## src/rtl/bin_to_bcd.sv

```systemverilog
// Sequential binary-to-BCD encoder (shift-add-3), one input bit per clock.
// Start/busy/done handshake; the last result is held on bcd/ovf between conversions.
module bin_to_bcd #(
  parameter int WIDTH  = 8,
  parameter int DIGITS = 3
) (
  input  logic                  clk,
  input  logic                  rst,
  input  logic                  start,
  input  logic [WIDTH-1:0]      bin,
  output logic                  busy,
  output logic                  done,
  output logic [4*DIGITS-1:0]   bcd,
  output logic                  ovf
);

  localparam int BW = 4 * DIGITS;
  localparam int CW = $clog2(WIDTH + 1);

  function automatic longint unsigned max_val();
    longint unsigned p = 1;
    for (int unsigned i = 0; i < DIGITS; i++) p = p * 10;
    return p - 1;
  endfunction

  localparam longint unsigned MAXV = max_val();

  typedef enum logic {IDLE, CONV} state_t;

  state_t          state;
  logic [WIDTH-1:0] sreg;
  logic [BW-1:0]   acc;
  logic [BW-1:0]   adj;
  logic [BW-1:0]   acc_next;
  logic [CW-1:0]   cnt;
  logic            ovf_pending;

  // Per-nibble add-3 with no carry between nibbles, then one shift step.
  always_comb begin
    adj = acc;
    for (int unsigned d = 0; d < DIGITS; d++) begin
      if (acc[4*d +: 4] >= 4'd5) adj[4*d +: 4] = acc[4*d +: 4] + 4'd3;
    end
    acc_next = {adj[BW-2:0], sreg[WIDTH-1]};
  end

  always_ff @(posedge clk) begin
    if (rst) begin
      state       <= IDLE;
      busy        <= 1'b0;
      done        <= 1'b0;
      bcd         <= '0;
      ovf         <= 1'b0;
      cnt         <= '0;
      sreg        <= '0;
      acc         <= '0;
      ovf_pending <= 1'b0;
    end else begin
      done <= 1'b0;
      case (state)
        IDLE: begin
          if (start) begin
            sreg        <= bin;
            acc         <= '0;
            cnt         <= '0;
            ovf_pending <= (64'(bin) > MAXV);
            busy        <= 1'b1;
            state       <= CONV;
          end
        end
        CONV: begin
          acc  <= acc_next;
          sreg <= sreg << 1;
          cnt  <= cnt + 1'b1;
          if (cnt == CW'(WIDTH - 1)) begin
            bcd   <= ovf_pending ? {DIGITS{4'h9}} : acc_next;
            ovf   <= ovf_pending;
            done  <= 1'b1;
            busy  <= 1'b0;
            state <= IDLE;
          end
        end
        default: state <= IDLE;
      endcase
    end
  end

endmodule

```

## config.mk

```make
export PLATFORM = ihp-sg13g2
export DESIGN_NAME = bin_to_bcd
export DESIGN_NICKNAME = d
export VERILOG_FILES = /design/src/rtl/bin_to_bcd.sv
export SDC_FILE = /design/constraint.sdc
export NUM_CORES = 1
export LEC_CHECK = 0
export ABC_AREA = 1
export BUFFER_PORTS_ARGS = -buffer_cell sg13g2_buf_4
export CELL_PAD_IN_SITES_DETAIL_PLACEMENT = 1
export CELL_PAD_IN_SITES_GLOBAL_PLACEMENT = 1
export CORE_AREA = 20 20 112 115
export DETAILED_ROUTE_END_ITERATION = 10
export DIE_AREA = 0 0 132 135
export PLACE_DENSITY_LB_ADDON = 0.1
export SLEW_MARGIN = 20
export SYNTH_ARGS = -nofsm -noshare
export SYNTH_HDL_FRONTEND = slang
export SYNTH_SLANG_ARGS = --single-unit
export TNS_END_PERCENT = 20
```

## constraint.sdc

```tcl
create_clock -name clk -period 0.9 [get_ports clk]
set_input_delay 0.045 -clock clk [delete_from_list [all_inputs] [get_ports clk]]
set_output_delay 0.045 -clock clk [all_outputs]
set_load 0.01 [all_outputs]
```

# Yosys cells after proc, flatten, opt, wreduce, memory -nomap -nowiden
# Index checks and enable logic that the tools add are counted.
word_totals:
  reg_bits: 39
  latch_bits: 0
  ramBits: 0
  mem_bits_ro: 0
  inputBits: 11
  out_inout_bits: 15
  elab_cells: 37
  memories: 0
classes:
  n_addsub: 4
  mul: 0
  div: 0
  order_cmp: 3
  n_eq_ne: 3
  shift: 0
  mux: 16
  n_bitwise: 1
  n_reduce_logical: 3
ops:
  columns: ["cell", "n"]
  rows:
  - ["case mux 12 bit (2 select lines)", 1]
  - ["case mux 8 bit (2 select lines)", 1]
  - [">= comparator 4 x 3 -> 1 bit (second input constant)", 3]
  - ["2-to-1 mux 12 bit", 1]
  - ["2-to-1 mux 4 bit", 3]
  - ["adder 4 x 2 -> 4 bit (second input constant)", 2]
  - ["2-to-1 mux 8 bit", 1]
  - ["case mux 4 bit (2 select lines)", 1]
  - ["2-to-1 mux 1 bit", 5]
  - ["adder 4 x 1 -> 4 bit (second input constant)", 1]
  - ["== test 4 x 3 -> 1 bit (second input constant)", 1]
  - ["case mux 1 bit (2 select lines)", 2]
  - ["AND reduction 2 bit", 2]
  - ["adder 3 x 2 -> 3 bit (second input constant)", 1]
  - ["2-to-1 mux 3 bit", 1]
  - ["!= test 2 x 1 -> 1 bit (second input constant)", 1]
  - ["!= test 2 bit (second input constant)", 1]
  - ["OR reduction 2 bit", 1]
  - ["NOT 1 bit", 1]

# Logic depth before layout (Yosys ltp)
# Gate-level depths: netlist of the first run.
logic_depth:
  word_depth: 3
  depth_mapped: 9
  depth_no_buf: 9

# Worst setup path before layout of the first run
# No wires, ideal clock.
synth_path:
  path_type: "reg-to-reg"
  start: "register state"
  end: "register bcd[9]"
  setup_ns: 0.128
  t_arrival_ns: 0.772
  required_time_ns: 0.772
  setup_slack_ns: 0.000
  stages_incl_launch_ff: 10
  n_path_buf: 1
  synth_period_minus_slack_ns: 0.900
  path_cell_list: "dfrbpq_1 -> nand2_2 -> inv_2 -> nand2_2 -> nor2_2 -> nand2b_2 -> nor2_2 -> buf_8 -> nand2_1 -> o21ai_1"
synth_via:
  elab_chain_cells: 1
synth_rtl:
  columns: ["item", "line_no", "text"]
  rows:
  - ["from (decl)", "30", "state_t state;"]
  - ["from (signal assigned)", "49", "state <= IDLE;"]
  - ["from (signal assigned)", "68", "state <= CONV;"]
  - ["from (signal assigned)", "80", "state <= IDLE;"]
  - ["AND reduction 2 bit (no source line)", null, null]
  - ["to (signal assigned)", "76", "bcd <= ovf_pending ? {DIGITS{4'h9}} : acc_next;"]
  - ["to (decl)", "13", "output logic [4*DIGITS-1:0] bcd,"]
# Every way passes these cells.
# A chain may end at the register's enable or synchronous reset.

# Final worst setup path of the first run
# Same ends and word-level chain as after synthesis.

==> impl_metrics.json, run 1 <==
{
  "ir_drop_v": 0.00654,
  "hold_violations": 0,
  "postRouteAntennaNets": 0,
  "syn_to_final_growth_pct": 33.6,
  "postLayoutCellArea_sq_um": 4430,
  "die_x_um": 132,
  "cts_made_buffers": 9,
  "place_ws_ps": -77.0,
  "powerDensity_nw_per_um2": 751,
  "start_kind": "register",
  "holdPathStages": 3,
  "numClockSinks": 39,
  "die_h_um": 135,
  "syn_area_per_cell_sq_um": 15.7,
  "drt-wirelength-per-cell_um": 19.6,
  "rows": 24,
  "clkLatencyLatePin_ps": 230,
  "drc": 0,
  "synth_cell_types": 22,
  "seqPwrFrac_pct": 71.9,
  "ff2ff_path_depth": 9,
  "synthFlopType": "dfrbpq_1",
  "run_status": "complete, but fails checks",
  "fmax_mhz": 1070,
  "clock-root-buffer": "buf_4",
  "tightest_slew_ps": 193,
  "io_buffers": 24,
  "layout-drive-gt1-share_pct": 22.1,
  "finalSetupViolations": 7,
  "clkPwrFrac_pct": 22.7,
  "netSwitchingFraction_pct": 14.8,
  "violations": "negative setup slack",
  "fin_crit_sh_pct": 104,
  "coreArea_sq_um": 8320,
  "min-delay-start": "bin[6]",
  "vias_per_cell": 4.96,
  "worstHoldPathType": "input port to register",
  "cts_tree": "done",
  "synthCells": 211,
  "reg2reg_to": "bcd[9]$_SDFFE_PP0P_",
  "place_hpwl_um": 4600,
  "period_needed_ps": 934,
  "yosysWarnings": 1,
  "p_total_w": 0.00332,
  "crit_type": "register to register",
  "dp_cells": 290,
  "clock_skew_ps": 5.78,
  "critPathMaxFanout": 4,
  "htree_levels": 3,
  "nWellTaps": 0,
  "cp.arrival_ps": 1030,
  "firstDrtPassIters": 3,
  "maxSlewHeadroom_pct": 92.3,
  "grt.total_usage_pct": 5.06,
  "rsz0062_at_grt": "true",
  "required_ps": 1000,
  "grt_pass1_vias": 1649,
  "dr.first_iter.drc_count": 46,
  "worstSetupEndpointType": "register",
  "grt_start_max_net_pins": 9,
  "grt_overflow_total": 0,
  "start_util_pct": 39.8,
  "worst_slack_ps": -34.4,
  "r2r_setup_slack_ps": -30,
  "die-area_sq_um": 17800,
  "yosysSeqAreaShare_pct": 57.7,
  "netlist_area_sq_um": 3310,
  "leakagePower_nw": 235,
  "intPower_w": 0.00283,
  "cts_max_path_buffers": 2,
  "p_comb_share_pct": 5.4,
  "maxCapViolations": 0,
  "nets": 320,
  "final_cells": 308,
  "grt_pass1_wl_um": 9860,
  "r2r_start": "state$_SDFF_PP0_",
  "path_clk_slew_ps": 40,
  "place_congestion": 0.475,
  "synth-seq-cells": 39,
  "via_count": 1527,
  "antenna_found_initial": 0,
  "fanout_violations": 0,
  "placed_cell_area_sq_um": 4080,
  "diodes": 0,
  "drv_slew": 0,
  "whs_endpoint": "sreg[6]$_SDFFE_PP0P_",
  "p_sw_w": 0.000493,
  "wl_um": 6030,
  "whs_ps": 10.8,
  "io_pins": 26
}
-- synth_stat cells, types with 3 or more instances --
library cell,instances,area (sq um)
o21ai_1,12,109
a21oi_1,22,200
nand2_1,60,435
dfrbpq_1,39,1910
nor3_1,3,27.2
nand3_1,3,27.2
buf_1,7,50.8
a22oi_1,9,97.6
xnor2_1,5,72.6
nor2b_1,3,27.2
inv_1,27,147
nor2_1,8,58.1
-- cell families (layout without fill, tap and decap cells) --
kind of cell,Yosys count,in the layout,synth area share [%]
flip-flops,39,39,57.7
other,2,40,0.438
AND/OR/NAND/NOR,85,85,20.2
buffers and inverters,37,96,7.18
XOR/XNOR,5,5,2.19
AO/OA/AOI/OAI,43,43,12.3
-- timing repair --
action,4_1_cts,5_1_grt
endpoints found under the setup margin,20,38
setup buffers,2,2
pin swaps,1,0
resized for setup,5,22
hold buffers,5,0
endpoints found under the hold margin,5,0
-- critical path, stage by stage, from the launching register on --
cell      delay (ps)
dfrbpq_2         190
nand2_2           50
inv_2             30
nand2_2           50
nor2_2            70
nand2b_2          60
nor2_2           120
buf_2            130
nand2_1           60
o21ai_1           40
-- metal layers --
layer	vias to the layer above	GRT usage, %	routed length (um)	share of wire, %
Metal4	0	0	49	0.81
Metal5	-	0	0	0
Metal2	666	14.1	3520	58
Metal3	10	7.16	2460	41
Metal1	851	-	-	-
-- per-stage QoR --
stage	util [%]	setup TNS, ps
global route	53.2	-1320
global placement	49.1	-331
detailed placement	49.1	-585
finish	53.2	-189
CTS	52.0	-145
floorplan	-	0
-- cell type report --
type                            instances  area [sq um]
Tie cell                               40           290
Timing Repair Buffer                   58           729
Clock buffer                            9           131
Fill cell                             594          3890
Multi-Input combinational cell        133          1200
Inverter                               28           154
Clock inverter                          1          5.44
Sequential cell                        39          1920
-- worst max path at each step --
| stage | endpoint | startpoint | depth (start not counted) |
|---|---|---|---|
| floorplan | bcd[9]$_SDFFE_PP0P_ | state$_SDFF_PP0_ | 9 |
| global placement | sreg[3]$_SDFFE_PP0P_ | state$_SDFF_PP0_ | 5 |
| detailed placement | sreg[2]$_SDFFE_PP0P_ | state$_SDFF_PP0_ | 5 |
| CTS | bcd[1]$_SDFFE_PP0P_ | state$_SDFF_PP0_ | 9 |
| global route | bcd[9]$_SDFFE_PP0P_ | cnt[0]$_SDFFE_PP0P_ | 9 |
| finish | bcd[9]$_SDFFE_PP0P_ | state$_SDFF_PP0_ | 9 |
-- power groups by stage --
| stage | logic, W | registers [W] | clock network (W) |
|---|---|---|---|
| floorplan | 0.0000760 | 0.00241 | 0 |
| global placement | 0.000147 | 0.00241 | 0 |
| detailed placement | 0.000149 | 0.00242 | 0 |
| CTS | 0.000166 | 0.00239 | 0.000789 |
| global route | 0.000200 | 0.00239 | 0.000847 |
| finish | 0.000178 | 0.00239 | 0.000754 |
-- registers in the layout (all words and copies together) (netlist names) --
signal,cells
sreg,8
acc,12
cnt,4
done,1
bcd,12
busy,1
state,1
-- placed cells by master (no fill, tap or decap), types with 4 or more instances in the layout --
cell type       n
xnor2_1         5
a21oi_1        22
tiehi          39
nand2_1        47
a22oi_1         9
buf_1          18
nor2_1          7
buf_4          35
buf_8           4
nand2_2        15
buf_2           5
o21ai_1        12
inv_1          28
dfrbpq_1       36
dlygate4sd3_1   5
Note: power is estimated with default switching activity, not from simulation.
==> run 2: changes to the inputs <==
--- a/config.mk
+++ b/config.mk
@@ -6,12 +6,12 @@
 export NUM_CORES = 1
 export LEC_CHECK = 0
 export ABC_AREA = 1
-export BUFFER_PORTS_ARGS = -buffer_cell sg13g2_buf_4
+export BUFFER_PORTS_ARGS = -buffer_cell sg13g2_buf_2
 export CELL_PAD_IN_SITES_DETAIL_PLACEMENT = 1
 export CELL_PAD_IN_SITES_GLOBAL_PLACEMENT = 1
-export CORE_AREA = 20 20 112 115
+export CORE_AREA = 20 20 105 108
 export DETAILED_ROUTE_END_ITERATION = 10
-export DIE_AREA = 0 0 132 135
+export DIE_AREA = 0 0 125 128
 export PLACE_DENSITY_LB_ADDON = 0.1
 export SLEW_MARGIN = 20
 export SYNTH_ARGS = -nofsm -noshare
==> constraint.sdc (replaced) <==
create_clock -name clk -period 1.19 [get_ports clk]
set_input_delay 0.0595 -clock clk [delete_from_list [all_inputs] [get_ports clk]]
set_output_delay 0.0595 -clock clk [all_outputs]
set_load 0.01 [all_outputs]
==> impl_metrics.json, run 2 (synthesis results as in run 1) <==
{
  "fanout_violations": 0,
  "drv_slew": 0,
  "numClockSinks": 39,
  "wl_um": 5570,
  "maxCapViolations": 0,
  "min-delay-start": "bin[6]",
  "netSwitchingFraction_pct": 14.8,
  "clock_skew_ps": 4.52,
  "period_needed_ps": 1060,
  "rsz0062_at_grt": "false",
  "intPower_w": 0.00211,
  "place_ws_ps": 118,
  "start_util_pct": 47.1,
  "cp.arrival_ps": 1170,
  "r2r_start": "state$_SDFF_PP0_",
  "tightest_slew_ps": 166,
  "postRouteAntennaNets": 0,
  "required_ps": 1300,
  "htree_levels": 3,
  "nWellTaps": 0,
  "biggestRegsByFlops": "acc (12), bcd (12), sreg (8)",
  "grt_pass1_vias": 1514,
  "p_sw_w": 0.000365,
  "syn_to_final_growth_pct": 20.4,
  "mostFrequentLayoutCell": "nand2_1",
  "grt_overflow_total": 0,
  "path_clk_slew_ps": 40,
  "layout-drive-gt1-share_pct": 14.2,
  "antenna_found_initial": 0,
  "worstSetupEndpointType": "register",
  "die_h_um": 128,
  "nets": 301,
  "clkPwrFrac_pct": 23.0,
  "seqPwrFrac_pct": 73.0,
  "fin_crit_sh_pct": 89.5,
  "via_count": 1405,
  "worst_slack_ps": 125,
  "r2r_setup_slack_ps": 130,
  "io_buffers": 24,
  "cts_tree": "done",
  "drt-wirelength-per-cell_um": 19.3,
  "rows": 22,
  "clock-root-buffer": "buf_4",
  "powerDensity_nw_per_um2": 621,
  "dr_wl_metal3_um": 2240,
  "hold_violations": 0,
  "grt.total_usage_pct": 5.10,
  "finalSetupViolations": 0,
  "fmax_mhz": 939,
  "grt_start_max_net_pins": 9,
  "leakagePower_nw": 173,
  "crit_start": "state$_SDFF_PP0_",
  "diodes": 0,
  "final_cell_mix": "nand2_1 (60), dfrbpq_1 (39), tiehi (39)",
  "start_kind": "register",
  "place_congestion": 0.481,
  "coreArea_sq_um": 7030,
  "firstDrtPassIters": 4,
  "cts_made_buffers": 9,
  "clkLatencyLatePin_ps": 230,
  "place_hpwl_um": 4310,
  "crit_type": "register to register",
  "maxSlewHeadroom_pct": 93.4,
  "run_status": "finished, final reports clean",
  "routed-wl-metal4_um": 35,
  "vias_per_cell": 4.86,
  "worstHoldPathType": "input port to register",
  "wl_metal2_um": 3300,
  "drc": 0,
  "postCtsSetupRepairBufs": 0,
  "cts_max_path_buffers": 2,
  "critPathMaxFanout": 8,
  "die-area_sq_um": 16000,
  "p_comb_share_pct": 4.0,
  "grt_pass1_wl_um": 8890,
  "cts_resized": 0,
  "die_x_um": 125,
  "io_pins": 26,
  "dr.first_iter.drc_count": 54,
  "tns_ps": 0,
  "ir_drop_v": 0.00457
}
run 2: cell type report:
| type | instances | area [sq um] |
|---|---|---|
| fill | 503 | 3040 |
| sequential | 39 | 1910 |
| multi-input combinational | 133 | 1150 |
| timing repair buffer | 39 | 347 |
| tie | 40 | 290 |
| inverter | 28 | 154 |
| clock buffer | 9 | 131 |
| clock inverter | 1 | 5.44 |
run 2: stage by stage:
stage	power, W	utilization, %	area, sq um	hold slack (ps)	cells
2_1_floorplan	0.00188	-	3590	174	249
3_3_place_gp	0.00192	54.3	3820	240	277
3_5_place_dp	0.00192	54.3	3820	245	277
4_1_cts	0.00249	56.3	3950	4.48	287
5_1_grt	0.00256	56.7	3990	6.83	289
6_report	0.00247	56.7	3990	13.2	289
run 2: repair_timing:
item	4_1_cts	5_1_grt
hold buffers	0	2
setup endpoints to repair	0	0
endpoints found under the hold margin	0	2
run 2: power groups by stage:
stage | Sequential [W] | Combinational, W | Clock [W]
2_1_floorplan | 0.00183 | 0.0000575 | 0
3_3_place_gp | 0.00183 | 0.0000905 | 0
3_5_place_dp | 0.00183 | 0.0000928 | 0
4_1_cts | 0.00180 | 0.0000935 | 0.000592
5_1_grt | 0.00180 | 0.000113 | 0.000640
6_report | 0.00181 | 0.0000982 | 0.000570
run 2: worst paths after layout:
kind | end | cells after the start
max | sreg[6]$_SDFFE_PP0P_ | 5
max reg2reg | sreg[6]$_SDFFE_PP0P_ | 5
min | sreg[6]$_SDFFE_PP0P_ | 3
min reg2reg | bcd[10]$_SDFFE_PP0P_ | 2
run 2: layer usage:
layer	up-vias	track usage, %	share of wire (%)
Metal3	6	7.37	40
Metal4	0	0	0.63
Metal1	817	-	-
Metal5	-	0	0
Metal2	582	14.0	59
run 2: worst max-delay path: stages, from the launching register on:
cell	delay [ps]
dfrbpq_1	200
buf_1	150
buf_1	200
buf_1	200
a22oi_1	110
a21oi_1	70
==> run 3: changes to the inputs <==
--- a/config.mk
+++ b/config.mk
@@ -8,10 +8,10 @@
 export ABC_AREA = 1
 export BUFFER_PORTS_ARGS = -buffer_cell sg13g2_buf_2
 export CELL_PAD_IN_SITES_DETAIL_PLACEMENT = 1
-export CELL_PAD_IN_SITES_GLOBAL_PLACEMENT = 1
-export CORE_AREA = 20 20 105 108
+export CELL_PAD_IN_SITES_GLOBAL_PLACEMENT = 2
+export CORE_AREA = 20 20 112 115
 export DETAILED_ROUTE_END_ITERATION = 10
-export DIE_AREA = 0 0 125 128
+export DIE_AREA = 0 0 132 135
 export PLACE_DENSITY_LB_ADDON = 0.1
 export SLEW_MARGIN = 20
 export SYNTH_ARGS = -nofsm -noshare
==> impl_metrics.json, run 3 (synthesis results as in run 1) <==
{
  "clock_skew_ps": 4.08,
  "nWellTaps": 0,
  "postCtsSetupRepairBufs": 0,
  "crit_type": "register to register",
  "required_ps": 1280,
  "whs_ps": 10.8,
  "final_util_pct": 47.8,
  "io_buffers": 24,
  "min-delay-start": "bin[7]",
  "worstSetupEndpointType": "register",
  "grt_overflow_total": 0,
  "drt-wirelength-per-cell_um": 19.6,
  "fin_crit_sh_pct": 87.1,
  "fanout_violations": 0,
  "finalSetupViolations": 0,
  "die-area_sq_um": 17800,
  "firstDrtPassIters": 4,
  "clkLatencyLatePin_ps": 220,
  "leakagePower_nw": 258,
  "placed_cell_area_sq_um": 3820,
  "r2r_start": "state$_SDFF_PP0_",
  "ff2ff_path_depth": 5,
  "diodes": 0,
  "grt_pass1_vias": 1554,
  "nets": 300,
  "start_kind": "register",
  "mostFrequentLayoutCell": "nand2_1",
  "run_status": "finished, final reports clean",
  "rows": 24,
  "holdPathStages": 3,
  "numClockSinks": 39,
  "grt.total_usage_pct": 4.78,
  "place_hpwl_um": 4370,
  "die_x_um": 132,
  "antenna_found_initial": 0,
  "postLayoutCellArea_sq_um": 3970,
  "cts_made_buffers": 9,
  "path_clk_slew_ps": 40,
  "hold_violations": 0,
  "dr.first_iter.drc_count": 73,
  "ir_drop_v": 0.00466,
  "drv_slew": 0,
  "worstHoldPathType": "input port to register",
  "io_pins": 26,
  "powerDensity_nw_per_um2": 621,
  "cts_tree": "done",
  "fmax_mhz": 965,
  "layout-drive-gt1-share_pct": 14.6,
  "coreArea_sq_um": 8320,
  "postRouteAntennaNets": 0,
  "biggestRegsByFlops": "acc (12), bcd (12), sreg (8)",
  "place_congestion": 0.476,
  "htree_levels": 3,
  "tns_ps": 0,
  "crit_start": "state$_SDFF_PP0_",
  "maxCapViolations": 0,
  "grt_start_max_net_pins": 9,
  "wl_um": 5660,
  "critPathMaxFanout": 8,
  "period_needed_ps": 1040,
  "drc": 0,
  "vias_per_cell": 4.91,
  "grt_pass1_wl_um": 9300,
  "syn_to_final_growth_pct": 19.9,
  "cp.arrival_ps": 1130,
  "clock-root-buffer": "buf_4",
  "rsz0062_at_grt": "false",
  "final_cell_mix": "nand2_1 (60), dfrbpq_1 (39), tiehi (39)",
  "start_util_pct": 39.8,
  "cts_max_path_buffers": 2,
  "die_h_um": 135,
  "maxSlewHeadroom_pct": 92.8,
  "tightest_slew_ps": 180,
  "via_count": 1415
}
==> run 3: area by class of cell <==
type / count / area, sq um
clock buffers: 9 / 131
clock inverters: 1 / 5.44
fillers: 597 / 4350
inverters: 28 / 154
multi-input cells: 133 / 1150
flip-flops and latches: 39 / 1910
tie cells: 40 / 290
repair buffers: 38 / 332
==> run 3: power breakdown <==
| group | total [W] | internal [W] | switching, W |
|---|---|---|---|
| sequential | 0.00181 | 0.00180 | 0.00000927 |
| combinational | 0.0000938 | 0.0000302 | 0.0000636 |
| clock | 0.000565 | 0.000279 | 0.000286 |
| total | 0.00247 | 0.00211 | 0.000359 |
==> run 3: path summary, 6_finish.rpt <==
check / to / slack [ps]
worst max-delay path: acc[11]$_SDFFE_PP0P_ / 150
worst min-delay path: sreg[7]$_SDFFE_PP0P_ / 10
worst max register to register: acc[11]$_SDFFE_PP0P_ / 150
worst min register to register: bcd[4]$_SDFFE_PP0P_ / 300
==> run 3: critical path, cell delays in order (launching register included) <==
cell      delay [ps]
dfrbpq_1         210
buf_1            130
nor2_1           140
buf_1            210
nand2_1          110
a21oi_1          100
==> run 3: metal layers <==
layer | GRT usage, % | routed length, um
Metal5 | 0 | 0
Metal4 | 0 | 32
Metal3 | 7.10 | 2440
Metal2 | 12.8 | 3190
==> run 3: metrics by stage <==
step | instances | total power, W | worst slack, ps
2_1_floorplan | 249 | 0.00188 | 290
3_3_place_gp | 277 | 0.00192 | 146
3_5_place_dp | 277 | 0.00192 | 112
4_1_cts | 287 | 0.00249 | 93.9
5_1_grt | 288 | 0.00256 | 33.9
6_report | 288 | 0.00247 | 154
==> run 3: what timing repair did <==
| item | in CTS | in global routing |
|---|---|---|
| hold endpoints to repair | 0 | 2 |
| endpoints found under the setup margin | 0 | 2 |
| gates resized for setup | 0 | 1 |
| hold buffers | 0 | 1 |
